## src/rtl/display_pkg.sv

```systemverilog
// Shared constants, FSM state type and the BCD-to-segment table for the
// 7-segment display driver. Segment bits are {g,f,e,d,c,b,a}, active-low.
package display_pkg;

  localparam logic [6:0] SEG_BLANK = 7'h7F;
  localparam logic [6:0] SEG_DASH  = 7'h3F;

  typedef enum logic [1:0] {
    IDLE,
    SHIFT,
    FINISH
  } state_t;

  function automatic logic [6:0] seg7_of(input logic [3:0] d);
    logic [6:0] pat;
    case (d)
      4'd0:    pat = 7'h40;
      4'd1:    pat = 7'h79;
      4'd2:    pat = 7'h24;
      4'd3:    pat = 7'h30;
      4'd4:    pat = 7'h19;
      4'd5:    pat = 7'h12;
      4'd6:    pat = 7'h02;
      4'd7:    pat = 7'h78;
      4'd8:    pat = 7'h00;
      4'd9:    pat = 7'h10;
      default: pat = SEG_BLANK;
    endcase
    return pat;
  endfunction

endpackage

```

## src/rtl/seg7_encode.sv

```systemverilog
// One digit of segment encoding: BCD digit to active-low pattern, or dark
// when the digit is a blanked leading zero.
module seg7_encode
  import display_pkg::*;
(
  input  logic [3:0] digit,
  input  logic       blank,
  output logic [6:0] segs
);

  assign segs = blank ? SEG_BLANK : seg7_of(digit);

endmodule

```

## src/rtl/bcd_display_driver.sv

```systemverilog
// Sequential double-dabble binary-to-BCD converter driving DIGITS active-low
// 7-segment groups, with leading-zero blanking, overflow dashes and a pending slot.
module bcd_display_driver
  import display_pkg::*;
#(
  parameter int DATA_W   = 16,
  parameter int DIGITS   = 4,
  parameter int BLANK_LZ = 1
) (
  input  logic                  clk,
  input  logic                  n_reset,
  input  logic                  load,
  input  logic [DATA_W-1:0]     value,
  output logic                  busy,
  output logic                  done,
  output logic                  ovf,
  output logic [7*DIGITS-1:0]   seg
);

  localparam int ID    = (DATA_W + 2) / 3;
  localparam int CNT_W = $clog2(DATA_W + 1);

  // Handshake: load is a single-cycle strobe that is always accepted; while
  // busy it lands in a 1-deep pending slot (newest wins). done pulses for one
  // cycle right after seg/ovf change; busy covers every cycle a conversion runs.

  state_t               state;
  logic [DATA_W-1:0]    shiftReg;
  logic [4*ID-1:0]      bcdAcc;
  logic [4*ID-1:0]      bcdAdj;
  logic [CNT_W-1:0]     cnt;
  logic                 pendValid;
  logic [DATA_W-1:0]    pendValue;
  logic [4*DIGITS-1:0]  digits;
  logic [DIGITS-1:0]    blank;
  logic [7*DIGITS-1:0]  encSeg;
  logic                 ovfNext;
  logic                 lzRun;
  logic                 restart;
  logic [DATA_W-1:0]    restartValue;

  always_comb begin
    bcdAdj = bcdAcc;
    for (int i = 0; i < ID; i++) begin
      if (bcdAcc[4*i +: 4] >= 4'd5) bcdAdj[4*i +: 4] = bcdAcc[4*i +: 4] + 4'd3;
    end
  end

  // Internal digits above the displayed range only matter for overflow.
  always_comb begin
    ovfNext = 1'b0;
    for (int i = DIGITS; i < ID; i++) begin
      if (bcdAcc[4*i +: 4] != 4'd0) ovfNext = 1'b1;
    end
  end

  for (genvar k = 0; k < DIGITS; k++) begin : gDigit
    if (k < ID) begin : gReal
      assign digits[4*k +: 4] = bcdAcc[4*k +: 4];
    end else begin : gZero
      assign digits[4*k +: 4] = 4'd0;
    end
    seg7_encode uEnc (
      .digit (digits[4*k +: 4]),
      .blank (blank[k]),
      .segs  (encSeg[7*k +: 7])
    );
  end

  // A digit is blanked when it and every digit above it are zero.
  always_comb begin
    blank = '0;
    lzRun = 1'b1;
    for (int k = DIGITS - 1; k >= 1; k--) begin
      lzRun    = lzRun && (digits[4*k +: 4] == 4'd0);
      blank[k] = (BLANK_LZ != 0) && lzRun;
    end
  end

  assign restart      = pendValid || load;
  assign restartValue = load ? value : pendValue;

  always_ff @(posedge clk or negedge n_reset) begin
    if (!n_reset) begin
      state     <= IDLE;
      busy      <= 1'b0;
      done      <= 1'b0;
      ovf       <= 1'b0;
      seg       <= '1;
      pendValid <= 1'b0;
      pendValue <= '0;
      shiftReg  <= '0;
      bcdAcc    <= '0;
      cnt       <= '0;
    end else begin
      done <= 1'b0;
      case (state)
        IDLE: begin
          if (load) begin
            shiftReg <= value;
            bcdAcc   <= '0;
            cnt      <= '0;
            busy     <= 1'b1;
            state    <= SHIFT;
          end
        end
        SHIFT: begin
          {bcdAcc, shiftReg} <= {bcdAdj, shiftReg} << 1;
          cnt <= cnt + 1'b1;
          if (cnt == CNT_W'(DATA_W - 1)) state <= FINISH;
          if (load) begin
            pendValid <= 1'b1;
            pendValue <= value;
          end
        end
        FINISH: begin
          ovf  <= ovfNext;
          seg  <= ovfNext ? {DIGITS{SEG_DASH}} : encSeg;
          done <= 1'b1;
          if (restart) begin
            shiftReg  <= restartValue;
            bcdAcc    <= '0;
            cnt       <= '0;
            pendValid <= 1'b0;
            state     <= SHIFT;
          end else begin
            busy  <= 1'b0;
            state <= IDLE;
          end
        end
        default: state <= IDLE;
      endcase
    end
  end

endmodule

```

## config.mk

```make
export PLATFORM = ihp-sg13g2
export DESIGN_NAME = bcd_display_driver
export DESIGN_NICKNAME = d
export VERILOG_FILES = /design/src/rtl/display_pkg.sv /design/src/rtl/seg7_encode.sv /design/src/rtl/bcd_display_driver.sv
export SDC_FILE = /design/constraint.sdc
export NUM_CORES = 1
export LEC_CHECK = 0
export ABC_AREA = 1
export BUFFER_PORTS_ARGS = -buffer_cell sg13g2_buf_2
export CAP_MARGIN = 25
export CORE_ASPECT_RATIO = 0.9
export CORE_UTILIZATION = 28
export DETAILED_ROUTE_END_ITERATION = 16
export GPL_ROUTABILITY_DRIVEN = 0
export PLACE_DENSITY = 0.54
export SLEW_MARGIN = 20
export SYNTH_ARGS = -nofsm -noshare
export SYNTH_HDL_FRONTEND = slang
export SYNTH_SLANG_ARGS = --single-unit
```

## constraint.sdc

```tcl
create_clock -name clk -period 2.4 [get_ports clk]
set_clock_uncertainty 0.1 [all_clocks]
set_input_delay 0.24 -clock clk [delete_from_list [all_inputs] [get_ports clk]]
set_output_delay 0.24 -clock clk [all_outputs]
set_load 0.01 [all_outputs]
```

## After elaboration in Yosys (flattened, before gate mapping)

Memory sizes are Yosys's and may differ from the RTL's.
Index checks and enable logic that the tools add are counted.
W data, S select, Z words.

- Multiplexer cells: 32
- Reductions and logical operators: 16
- Equality and inequality tests: 8
- Magnitude comparators: 6
- $add $sub $neg: 7

Operator list:

| operator | count |
|---|---|
| $pmux W24 S3 | 1 |
| $mux W16 | 3 |
| $mux W24 | 2 |
| $pmux W16 S3 | 1 |
| $mux W28 | 1 |
| $ge A4 B3 Y1 const B | 6 |
| $mux W7 | 3 |
| $add A4 B2 Y4 const B | 5 |
| $mux W4 | 5 |
| $pmux W5 S3 | 1 |
| $logic_not A4 Y1 | 3 |
| $mux W5 | 2 |
| $ne A2 B2 Y1 const B | 5 |
| $reduce_and A3 Y1 | 3 |
| $reduce_bool A4 Y1 | 2 |
| $mux W1 | 7 |
| $pmux W2 S3 | 1 |
| $add A5 B1 Y5 const B | 1 |
| $eq A5 B4 Y1 const B | 1 |
| $mux W2 | 2 |
| $pmux W1 S2 | 2 |
| $reduce_bool A2 Y1 | 2 |
| $add A3 B2 Y3 const B | 1 |
| $mux W3 | 1 |
| 7 further kinds | 8 |

- Input bits: 19
- ROM bits: 448
- Output and inout bits: 31
- Word-level logic and storage cells: 83
- Register bits: 95
- Memories: 4

Memory list:

| memory | depth | bits a word | read ports | clocked after memory_dff | write ports | line | RTL |
|---|---|---|---|---|---|---|---|
| (name not given) | 16 | 7 | 1 | 0 | 0 | display_pkg.sv:16 | `case (d)` |
| (name not given) | 16 | 7 | 1 | 0 | 0 | display_pkg.sv:16 |  |
| (name not given) | 16 | 7 | 1 | 0 | 0 | display_pkg.sv:16 |  |
| (name not given) | 16 | 7 | 1 | 0 | 0 | display_pkg.sv:16 |  |

## Logic depth before layout (Yosys ltp)

Gate-level depths: netlist of run 1.

- Depth in word-level cells: 5
- Gate-level depth with buffers: 9
- Depth with buffers taken out: 8

## Cells and area by module

From an unflattened synthesis of run 1, not the netlist that was laid out.

- Cell total of the unflattened synthesis: 682
- Area, all modules: 9735.6 µm²

Modules (own cells, without submodules):

| module | cells an instance | times used | area each (µm²) | seq. area each (µm²) |
|---|---|---|---|---|
| bcd_display_driver | 579 | 1 | 8857.4 | 4653.9 |
| seg7_encode (gDigit[0].uEnc ...) | 25 | 2 | 206.8 | 0.0 |
| seg7_encode (gDigit[3].uEnc) | 27 | 1 | 248.6 | 0.0 |
| seg7_encode (gDigit[1].uEnc) | 26 | 1 | 215.9 | 0.0 |

## Worst setup path before layout of run 1

OpenSTA, ideal clock, no wires.

- Path type: input-to-reg
- From: in load
- To: reg shiftReg[4]
- Setup time: 130 ps
- Stages: 7
- Setup slack: 1406 ps
- Required time: 2170 ps
- Data arrival time: 764 ps
- Buffers on the path: 3
- Cell sequence: buf_4 > nand2_1 > nand3_1 > buf_4 > buf_4 > nand2_1 > o21ai_1

- Cells in the longest elaborated chain, start to end: 3
- Elaborated cells on any way between the ends: 7
- Classes of those cells: 2 x eq/ne; 3 x mux; 2 x reduce/logical

RTL lines:

| element | line | RTL |
|---|---|---|
| start, declared | bcd_display_driver.sv:12 | `input logic load,` |
| $mux W16 / $logic_or A1 B1 Y1 (equally long branches) | n/a |  |
| $mux W16 / $ne A2 B2 Y1 (equally long branches) | n/a |  |
| $pmux W16 S3 / $reduce_and A3 Y1 (equally long branches) | n/a |  |
| end signal, assigned | bcd_display_driver.sv:100 | `shiftReg <= value;` |
| end signal, assigned | bcd_display_driver.sv:108 | `{bcdAcc, shiftReg} <= {bcdAdj, shiftReg} << 1;` |
| end signal, assigned | bcd_display_driver.sv:121 | `shiftReg <= restartValue;` |
| end, declared | bcd_display_driver.sv:28 | `logic [DATA_W-1:0] shiftReg;` |

Parallel ways exist; a longest one is shown, timed or not. The select of a mux whose other input is x is not followed.
A chain may end at the register's enable or synchronous reset.

## Final worst setup path of run 1

- From: reg state[1]
- To: reg shiftReg[2]

- Cells in the longest elaborated chain, start to end: 3
- Elaborated cells on any way between the ends: 8
- Classes of those cells: 4 x eq/ne; 1 x mux; 3 x reduce/logical

RTL lines:

| element | line | RTL |
|---|---|---|
| start, declared | bcd_display_driver.sv:27 | `state_t state;` |
| start signal, assigned | bcd_display_driver.sv:85 | `state <= IDLE;` |
| start signal, assigned | bcd_display_driver.sv:104 | `state <= SHIFT;` |
| start signal, assigned | bcd_display_driver.sv:110 | `if (cnt == CNT_W'(DATA_W - 1)) state <= FINISH;` |
| $eq A2 B2 Y1, or another cell as far along | bcd_display_driver.sv:97 | `case (state)` |
| $ne A2 B2 Y1 (no line) / $reduce_bool A3 Y1 (equally long branches) | n/a |  |
| $reduce_and A3 Y1 (no line) | n/a |  |

Parallel ways exist; a longest one is shown, timed or not.

==> summary.txt, run 1 <==
status = finished, violations left
failing checks = max-fanout violations
CP max-delay cell = buf_1
Distinct cells, synth = 24
row count = 45
Metal4 WL post-DR = 132 um
internal power = 3.95 mW
synthesis-stage register bit count = 95
crit path cell chain = inv_2, nor2_2, buf_1, o21ai_1, nand3_1, buf_1, buf_1, buf_1, nand2_1, o21ai_1
floorplan die height = 208 um
vias = 4239
drc violations = 0
CTS max path bufs = 2
Yosys warning total = 1
WS Path Type = reg -> reg
share of the synthesized area in the top cell type = 50.1%
DRT Wirelength = 16.5 mm
final-stage net count = 765
tap cells = 0
Max Clk Rate = 633 MHz
GRT Util Overall = 4.91%
IO buf count = 49
Main synth FF type = dfrbpq_1
syn nets = 679
Crit path top cell by count = buf_1
number of hold buffers added after CTS = 0
min-delay worst type = in -> reg
sequential share of power = 52.3%
Combinational Power Share = 19.6%
endpoints failing setup = 0
Syn Area/Cell = 14.1 um^2
overall power = 5.22 mW
Initial DRC Count = 198
Worst path max stage delay = 190 ps
largest net degree at the start of global routing = 17
Hold Slack = 46.8 ps
Post-CTS Resized = 0
TNS Setup = 0 ps
pwr dens = 500 nW/um^2
ANT nets after route = 0
largest area contributor in the netlist = dfrbpq_1
fin crit period = 1580 ps
critical path peak fanout = 8
starting density of the core = 28.5%
Synth area leaders = dfrbpq_1 50%, nand2_1 14%, o21ai_1 10%
max_cap viols = 0
die area = 47200 um^2
RSZ-0062 raised after global routing = no
Critical Path RT = 2460 ps
Ports = 50
Area Growth Syn to Fin = 12.5%
worst-margin pin slew = 272 ps
dpl ws = 788 ps
Hold Fails Final Rpt = 0
Setup crit end kind = flip-flop
ANT cells = 0
Reg clk slew, reported paths = 30 ps
CTS buffer count = 17
CTS tree = done
Design Area, Final = 10400 um^2
Metal2 wire length = 8.65 mm
Switching Fraction = 24.3%
first-pass GRT wire length = 27.3 mm
fraction of power consumed by the clock network = 28.1%
vias in the first global route = 4522
Lkg Pwr = 1430 nW
Sw Pwr = 1.27 mW
worst vdd ir = 0.0114 V
Via density = 5.69
Core ar. = 32600 um^2
Post-Syn Instances = 660
die width = 227 um
worst setup margin = 820 ps
Tcrit/Tclk final = 65.8%
WL/cell = 22.2 um
Setup crit start kind = flip-flop
antenna violations before repair = 0
critical path arrival = 1640 ps
Metal3 WL = 7.75 mm
Pins Over Slew Limit = 0
max-fanout violation count = 1
clock latency reported for the late side of the worst-skew pair = 300 ps
grt ovf = 0
Placed Area = 9690 um^2
Mapped Area = 9290 um^2
hpwl dp = 12.7 mm
post-synthesis sequential area ratio = 50.1%
share of layout cells above drive strength 1 = 13.2%
CTS root buffer = buf_8
Rel. slew slack = 89.2%
Max H-tree Level = 4
Sink Count = 95
First-pass DRT Iterations = 4
Post-CTS Setup Bufs = 0
[final cells by class]
cell class	instances	area, um^2
repair buffers	102	833
fillers	2186	22100
multi-input cells	431	3650
inverters	99	557
flip-flops and latches	95	4650
clock inverters	1	5.44
clock buffers	17	749
[cells by family after synthesis]
logic type | share of synthesized area (%)
DFF | 50.1
buffers and inverters | 10.6
xor gates and xnor gates | 0.625
and+or+nand+nor | 25.0
AOI/OAI and AO/OA | 13.7
[routing by layer]
metal | global-route usage (%) | share of wire, % | vias up
Metal5 | 0 | 0.048 | -
Metal4 | 0 | 0.80 | 2
Metal3 | 8.33 | 47 | 27
Metal2 | 11.6 | 52 | 1876
Metal1 | - | - | 2334
[synthesized netlist by cell type, types with 3 or more instances]
library cell / number
a21o_1: 3
a21oi_1: 27
buf_1: 3
buf_2: 13
buf_4: 18
dfrbpq_1: 95
inv_1: 91
inv_2: 7
nand2_1: 179
nand2_2: 8
nand2b_1: 7
nand3_1: 42
nand3b_1: 3
nand4_1: 6
nor2_1: 21
nor2_2: 13
nor3_1: 6
o21ai_1: 107
xnor2_1: 4
[sequential cells by signal (all words and copies together) (netlist names)]
register   cells
seg           28
bcdAcc        24
pendValue     16
shiftReg      16
cnt            5
state          2
busy           1
done           1
ovf            1
pendValid      1
[critical path: cells and delay by family, from the launching register on]
kind	cells	cell delay (ps)
AO/OA/AOI/OAI	2	130
buffers and inverters	5	710
flip-flops	1	180
AND/OR/NAND/NOR	3	330
[layout by cell type (no fill, tap or decap)]
| cell | instances |
|---|---|
| buf_16 | 16 |
| nand3_1 | 42 |
| inv_1 | 92 |
| inv_4 | 1 |
| buf_1 | 51 |
| nand4_1 | 6 |
| a22oi_1 | 2 |
| xnor2_1 | 4 |
| nor3_1 | 6 |
| o21ai_1 | 107 |
| nor2_2 | 13 |
| a21o_1 | 3 |
| nand2b_1 | 7 |
| buf_2 | 51 |
| buf_8 | 1 |
| nor3_2 | 1 |
| inv_2 | 7 |
| nor2b_1 | 2 |
| nand2_1 | 179 |
| dfrbpq_1 | 95 |
| a21oi_1 | 27 |
| nand3b_1 | 3 |
| nand2_2 | 8 |
| nor2_1 | 21 |
[power groups by stage]
stage	sequential, mW	clock, mW	combinational, mW
after floorplan	2.66	0	0.826
after global placement	2.75	0	1.03
after detailed placement	2.75	0	1.03
after CTS	2.73	1.50	1.03
after global routing	2.75	1.56	1.17
final	2.73	1.47	1.02
[worst paths after layout]
path	end	slack, ps	cells past startpoint	from
worst max-delay path	shiftReg[2]$_DFFE_PN0P_	820	10	state[1]$_DFFE_PN0P_
worst min-delay path	pendValue[0]$_DFFE_PN0P_	50	3	value[0]
worst min register to register	pendValue[0]$_DFFE_PN0P_	190	2	pendValue[0]$_DFFE_PN0P_
min in group asynchronous	pendValue[4]$_DFFE_PN0P_	130	1	n_reset
max in group asynchronous	seg[24]$_DFFE_PN1P_	1350	4	n_reset
worst max register to register	shiftReg[2]$_DFFE_PN0P_	820	10	state[1]$_DFFE_PN0P_
[per-stage QoR]
step	cells	utilization (%)
global placement	727	29.8
CTS	745	32.1
floorplan	660	-
detailed placement	727	29.8
global route	745	32.1
finish	745	32.1
Power figures use the tool's default switching activity.
==> run 2: changes to the inputs <==
- ABC_AREA: 1 -> 0
- clock period: 2.4 -> 1.5 ns (I/O delays scaled with it)
==> run 2 against run 1 <==
The run still ends with max-fanout violations unresolved. Routed wire length up 5.3%. Register-to-register slack got worse by 680 ps. Combinational power grew to 3.3 times the previous value. Flip-flop and latch count unchanged. First-iteration DRC count down 3.0%. Critical path depth decreased by 3. Synthesized cell count shrank 15%. Total power increased by 110%. Clock-buffer cell count unchanged. Sequential share of layout area fell by 2.6 points. Clock power increased by 60%. Design area is 6.2% higher. Critical endpoint is now bcdAcc[11]$_DFFE_PN0P_.
==> summary.txt, run 2 <==
Crit path max-delay family = buffers and inverters
Distinct cells, synth = 34
Syn Area/Cell = 17.3 um^2
fillers = 2220
critical path peak fanout = 8
DRT Wirelength = 17.4 mm
synthesis-stage register bit count = 95
CTS max path bufs = 2
ANT cells = 0
antenna violations before repair = 0
Reg clk slew, reported paths = 30 ps
fin crit period = 1410 ps
Max Clk Rate = 709 MHz
worst vdd ir = 0.0124 V
top post-synthesis cells by count = 95 x dfrbpq_1, 87 x o21ai_1, 79 x mux2_1
Initial DRC Count = 192
Rel. slew slack = 83.5%
First-pass DRT Iterations = 4
IO buf count = 49
Via density = 6.18
die width = 232 um
Crit path top cell by count = buf_2
clock latency reported for the late side of the worst-skew pair = 300 ps
Setup crit end kind = flip-flop
Worst path max stage delay = 360 ps
GRT Util Overall = 4.85%
pwr dens = 995 nW/um^2
WL/cell = 26.1 um
first-pass GRT wire length = 27.7 mm
critical path arrival = 1490 ps
Ports = 50
Hold Slack = 181 ps
floorplan die height = 212 um
Sink Count = 95
status = finished, violations left
syn nets = 582
endpoints failing setup = 0
Mapped Area = 9740 um^2
max reg flops = 28
die area = 49100 um^2
share of layout cells above drive strength 1 = 13.0%
Post-CTS Setup Bufs = 0
Setup crit start kind = primary input
most frequent cells in the layout = 95 x dfrbpq_1, 87 x o21ai_1, 79 x mux2_1, 59 x buf_2, 58 x buf_1
Critical Path RT = 1580 ps
CTS tree = done
max_cap viols = 0
overall power = 11.0 mW
crit path cell chain = dlygate4sd3_1, buf_2, a21o_1, a21oi_1, buf_2, o21ai_1, nand2_1
most frequent cell after synthesis = dfrbpq_1
Buf+Inv Stages, Crit Path = 3
Core ar. = 34100 um^2
ANT nets after route = 0
vias in the first global route = 4316
tap cells = 0
largest net degree at the start of global routing = 17
Hold Fails Final Rpt = 0
vias = 4129
WS Path Type = in -> reg
drc violations = 0
Area Growth Syn to Fin = 13.9%
Largest regs = seg x28, bcdAcc x24
Reg with most FFs = seg
CP max-delay cell = dlygate4sd3_1
CTS root buffer = buf_8
min-delay worst type = reg -> reg
post-synthesis sequential area ratio = 47.8%
Synth area leaders = dfrbpq_1 48%, mux2_1 15%, o21ai_1 8.1%
share of the synthesized area in the top cell type = 47.8%
Tcrit/Tclk final = 94.1%
max-fanout violation count = 1
Final Util = 32.5%
final-stage net count = 688
RSZ-0062 raised after global routing = no
TNS Setup = 0 ps
CTS buffer count = 17
commonest non-fill, non-tap cell in the layout = dfrbpq_1
failing checks = max-fanout violations
row count = 46
starting density of the core = 28.5%
largest area contributor in the netlist = dfrbpq_1
Max H-tree Level = 4
hpwl dp = 13.4 mm
Lkg Pwr = 1510 nW
Main synth FF type = dfrbpq_1
Yosys warning total = 1
Pins Over Slew Limit = 0
worst-margin pin slew = 413 ps
Post-Syn Instances = 563
grt ovf = 0
-- run 2: changes by cell type after synthesis, sizes merged, moves of 5 or more --
cell   change
nand2    -134
or2        +9
nand3     -24
a21oi      +8
a21o       +7
buf       +15
nor2       -9
and2       +5
mux2      +79
o21ai     -20
nand4      -5
a22oi      +8
inv       -56
-- run 2: path summary, 6_finish.rpt --
path,start,end,slack [ps],cells past startpoint
setup / recovery,load,bcdAcc[11]$_DFFE_PN0P_,90,7
hold / removal,seg[13]$_DFFE_PN1P_,seg[13]$_DFFE_PN1P_,180,2
setup reg to reg,state[1]$_DFFE_PN0P_,bcdAcc[11]$_DFFE_PN0P_,140,5
hold reg to reg,seg[13]$_DFFE_PN1P_,seg[13]$_DFFE_PN1P_,180,2
max in group asynchronous,n_reset,shiftReg[3]$_DFFE_PN0P_,450,4
min in group asynchronous,n_reset,pendValue[0]$_DFFE_PN0P_,370,2
-- run 2: repair_timing --
action	4_1_cts	5_1_grt
hold buffers	17	1
hold endpoints to repair	17	3
endpoints found under the setup margin	0	1
gates resized for setup	0	1
-- run 2: layer usage --
| metal | global-route usage (%) | share of wire [%] | routed length (um) | up-vias |
|---|---|---|---|---|
| Metal5 | 0 | 0.092 | 16 | - |
| Metal4 | 0 | 1.2 | 207 | 4 |
| Metal3 | 8.05 | 46 | 7920 | 59 |
| Metal2 | 11.8 | 53 | 9270 | 1867 |
| Metal1 | - | - | - | 2199 |
-- run 2: cell families after synthesis --
family	share of synthesized area, %
AO/OA/AOI/OAI	13.9
XOR/XNOR	1.64
buffers and inverters	9.52
flip-flops	47.8
multiplexers	14.7
AND/OR/NAND/NOR	12.4
-- run 2: per-stage QoR --
step                      setup slack (ps)  cell area, um^2  instances
final                                 89.1            11100        668
after detailed placement               151            10100        632
after floorplan                        320             9740        563
after global placement                 195            10100        632
after global routing                  32.7            11100        668
after CTS                              111            11100        667
-- run 2: cell type report --
class	instances	area [um^2]	share of cell area (%)
Sequential cell	95	4650	41.9
Inverter	43	241	2.17
Clock buffer	17	749	6.75
Timing Repair Buffer	137	1290	11.6
Multi-Input combinational cell	375	4160	37.5
Clock inverter	1	5.44	0.0490
-- run 2: report_power, final --
part           switching (mW)  internal (mW)
registers               0.480           4.82
clock network           0.747           1.60
logic                    1.74           1.66
-- run 2: worst min-delay path: stages, from the launching register on --
cell	delay, ps
dfrbpq_1	180
nand2_1	40
o21ai_1	40
==> run 3: changes to the inputs <==
- CORE_UTILIZATION: 28 -> 25
- PLACE_DENSITY: 0.54 -> 0.5
==> run 3 against run 2 <==
The flow still finishes with violations (max-fanout violations). Clock power about the same. Setup slack improved by 68 ps. Critical endpoint is now bcdAcc[13]$_DFFE_PN0P_. Combinational power decreased by 3%. Utilization fell by 3.7 points. Sequential power barely moved. Total power down 0.88%. Critical path type unchanged. Highest routed layer is now Metal4.
==> summary.txt, run 3 (synthesis results as in run 2) <==
status = finished, violations left
failing checks = max-fanout violations
Max Clk Rate = 745 MHz
vias = 4024
Critical Path Source = load
Largest regs = seg x28, bcdAcc x24
Hold Slack = 158 ps
vias in the first global route = 4224
fillers = 2578
Ports = 50
clock latency reported for the late side of the worst-skew pair = 300 ps
endpoints failing setup = 0
GRT busiest layer = Metal2
Pins Over Slew Limit = 0
Max H-tree Level = 4
row count = 49
R2R cell count = 4
commonest non-fill, non-tap cell in the layout = dfrbpq_1
largest net degree at the start of global routing = 17
floorplan die height = 222 um
number of hold buffers added after CTS = 17
share of layout cells above drive strength 1 = 12.8%
Final Util = 28.9%
CTS root buffer = buf_8
critical path arrival = 1410 ps
CTS buffer count = 17
Tcrit/Tclk final = 89.5%
pwr dens = 988 nW/um^2
most frequent cells in the layout = 95 x dfrbpq_1, 87 x o21ai_1, 79 x mux2_1, 62 x buf_1, 60 x buf_2
Lkg Pwr = 1770 nW
Setup crit start kind = primary input
worst vdd ir = 0.0137 V
DRT Wirelength = 16.8 mm
critical path peak fanout = 8
Setup crit end kind = flip-flop
max_cap viols = 0
Metal2 usage = 10.0%
worst-margin pin slew = 279 ps
CTS tree = done
IO buf count = 49
Initial DRC Count = 118
max reg flops = 28
First-pass DRT Iterations = 4
ANT nets after route = 0
die area = 54000 um^2
CTS max path bufs = 2
ANT cells = 0
max-fanout violation count = 1
Critical Path RT = 1570 ps
drc violations = 0
Sink Count = 95
Via density = 6.01
Metal3 usage = 7.31%
Rel. slew slack = 88.9%
Area Growth Syn to Fin = 13.8%
WS Path Type = in -> reg
Hold Fails Final Rpt = 0
Post-CTS Setup Bufs = 0
RR Endpoint = seg[18]$_DFFE_PN1P_
first-pass GRT wire length = 26.6 mm
TNS Setup = 0 ps
Placed Area = 10100 um^2
starting density of the core = 25.4%
R2R setup slack = 190 ps
dpl ws = 192 ps
grt ovf = 0
antenna violations before repair = 0
tap cells = 0
WL/cell = 25.1 um
Design Area, Final = 11100 um^2
Core ar. = 38400 um^2
GRT Util Overall = 4.27%
worst setup margin = 157 ps
RSZ-0062 raised after global routing = no
die width = 243 um
Reg with most FFs = seg
final-stage net count = 690
min-delay worst type = in -> async
Post-CTS Resized = 0
GR Layer Usage Metal4 = 0%
worst r2r src = bcdAcc[20]$_DFFE_PN0P_
Reg clk slew, reported paths = 30 ps
hpwl dp = 12.9 mm
fin crit period = 1340 ps
==> run 3: cell types whose count changed in the layout (fill, tap and decap cells not counted), sizes merged <==
cell	change
buf	+3
dlygate4sd3	-1
==> run 3: worst max-delay path by stage <==
stage | end | slack [ps] | cells after the start
6_report | bcdAcc[13]$_DFFE_PN0P_ | 160 | 7
5_1_grt | bcdAcc[13]$_DFFE_PN0P_ | 70 | 5
4_1_cts | bcdAcc[13]$_DFFE_PN0P_ | 160 | 7
3_5_place_dp | seg[18]$_DFFE_PN1P_ | 190 | 4
3_3_place_gp | seg[19]$_DFFE_PN1P_ | 200 | 4
2_1_floorplan | seg[17]$_DFFE_PN1P_ | 320 | 7
==> run 3: power breakdown <==
group          total (mW)  switching, mW  internal (mW)
registers            5.29          0.474           4.82
logic                3.31           1.66           1.65
clock network        2.35          0.754           1.60
==> run 3: stage by stage <==
| step | total power, mW | cells |
|---|---|---|
| after floorplan | 7.97 | 563 |
| final | 11.0 | 670 |
| after detailed placement | 8.65 | 635 |
| after CTS | 11.1 | 670 |
| after global routing | 11.6 | 670 |
| after global placement | 8.65 | 635 |
==> run 3: cell type report <==
type	count	area [um^2]	area share (%)
Timing Repair Buffer	139	1270	11.5
Inverter	43	241	2.18
Clock inverter	1	5.44	0.0491
Sequential cell	95	4650	42.0
Clock buffer	17	749	6.76
Multi-Input combinational cell	375	4160	37.6
==> run 3: layer usage <==
layer / wire (um) / part of all wire, %
Metal5: 0 / 0
Metal2: 8610 / 51
Metal3: 7990 / 48
Metal4: 216 / 1.3
==> run 3: worst max-delay path, cell delays in order <==
cell and delay (ps):
dlygate4sd3_1 360, buf_2 110, a21o_1 150, a21oi_1 250, buf_1 250, o21ai_1 110, o21ai_1 40
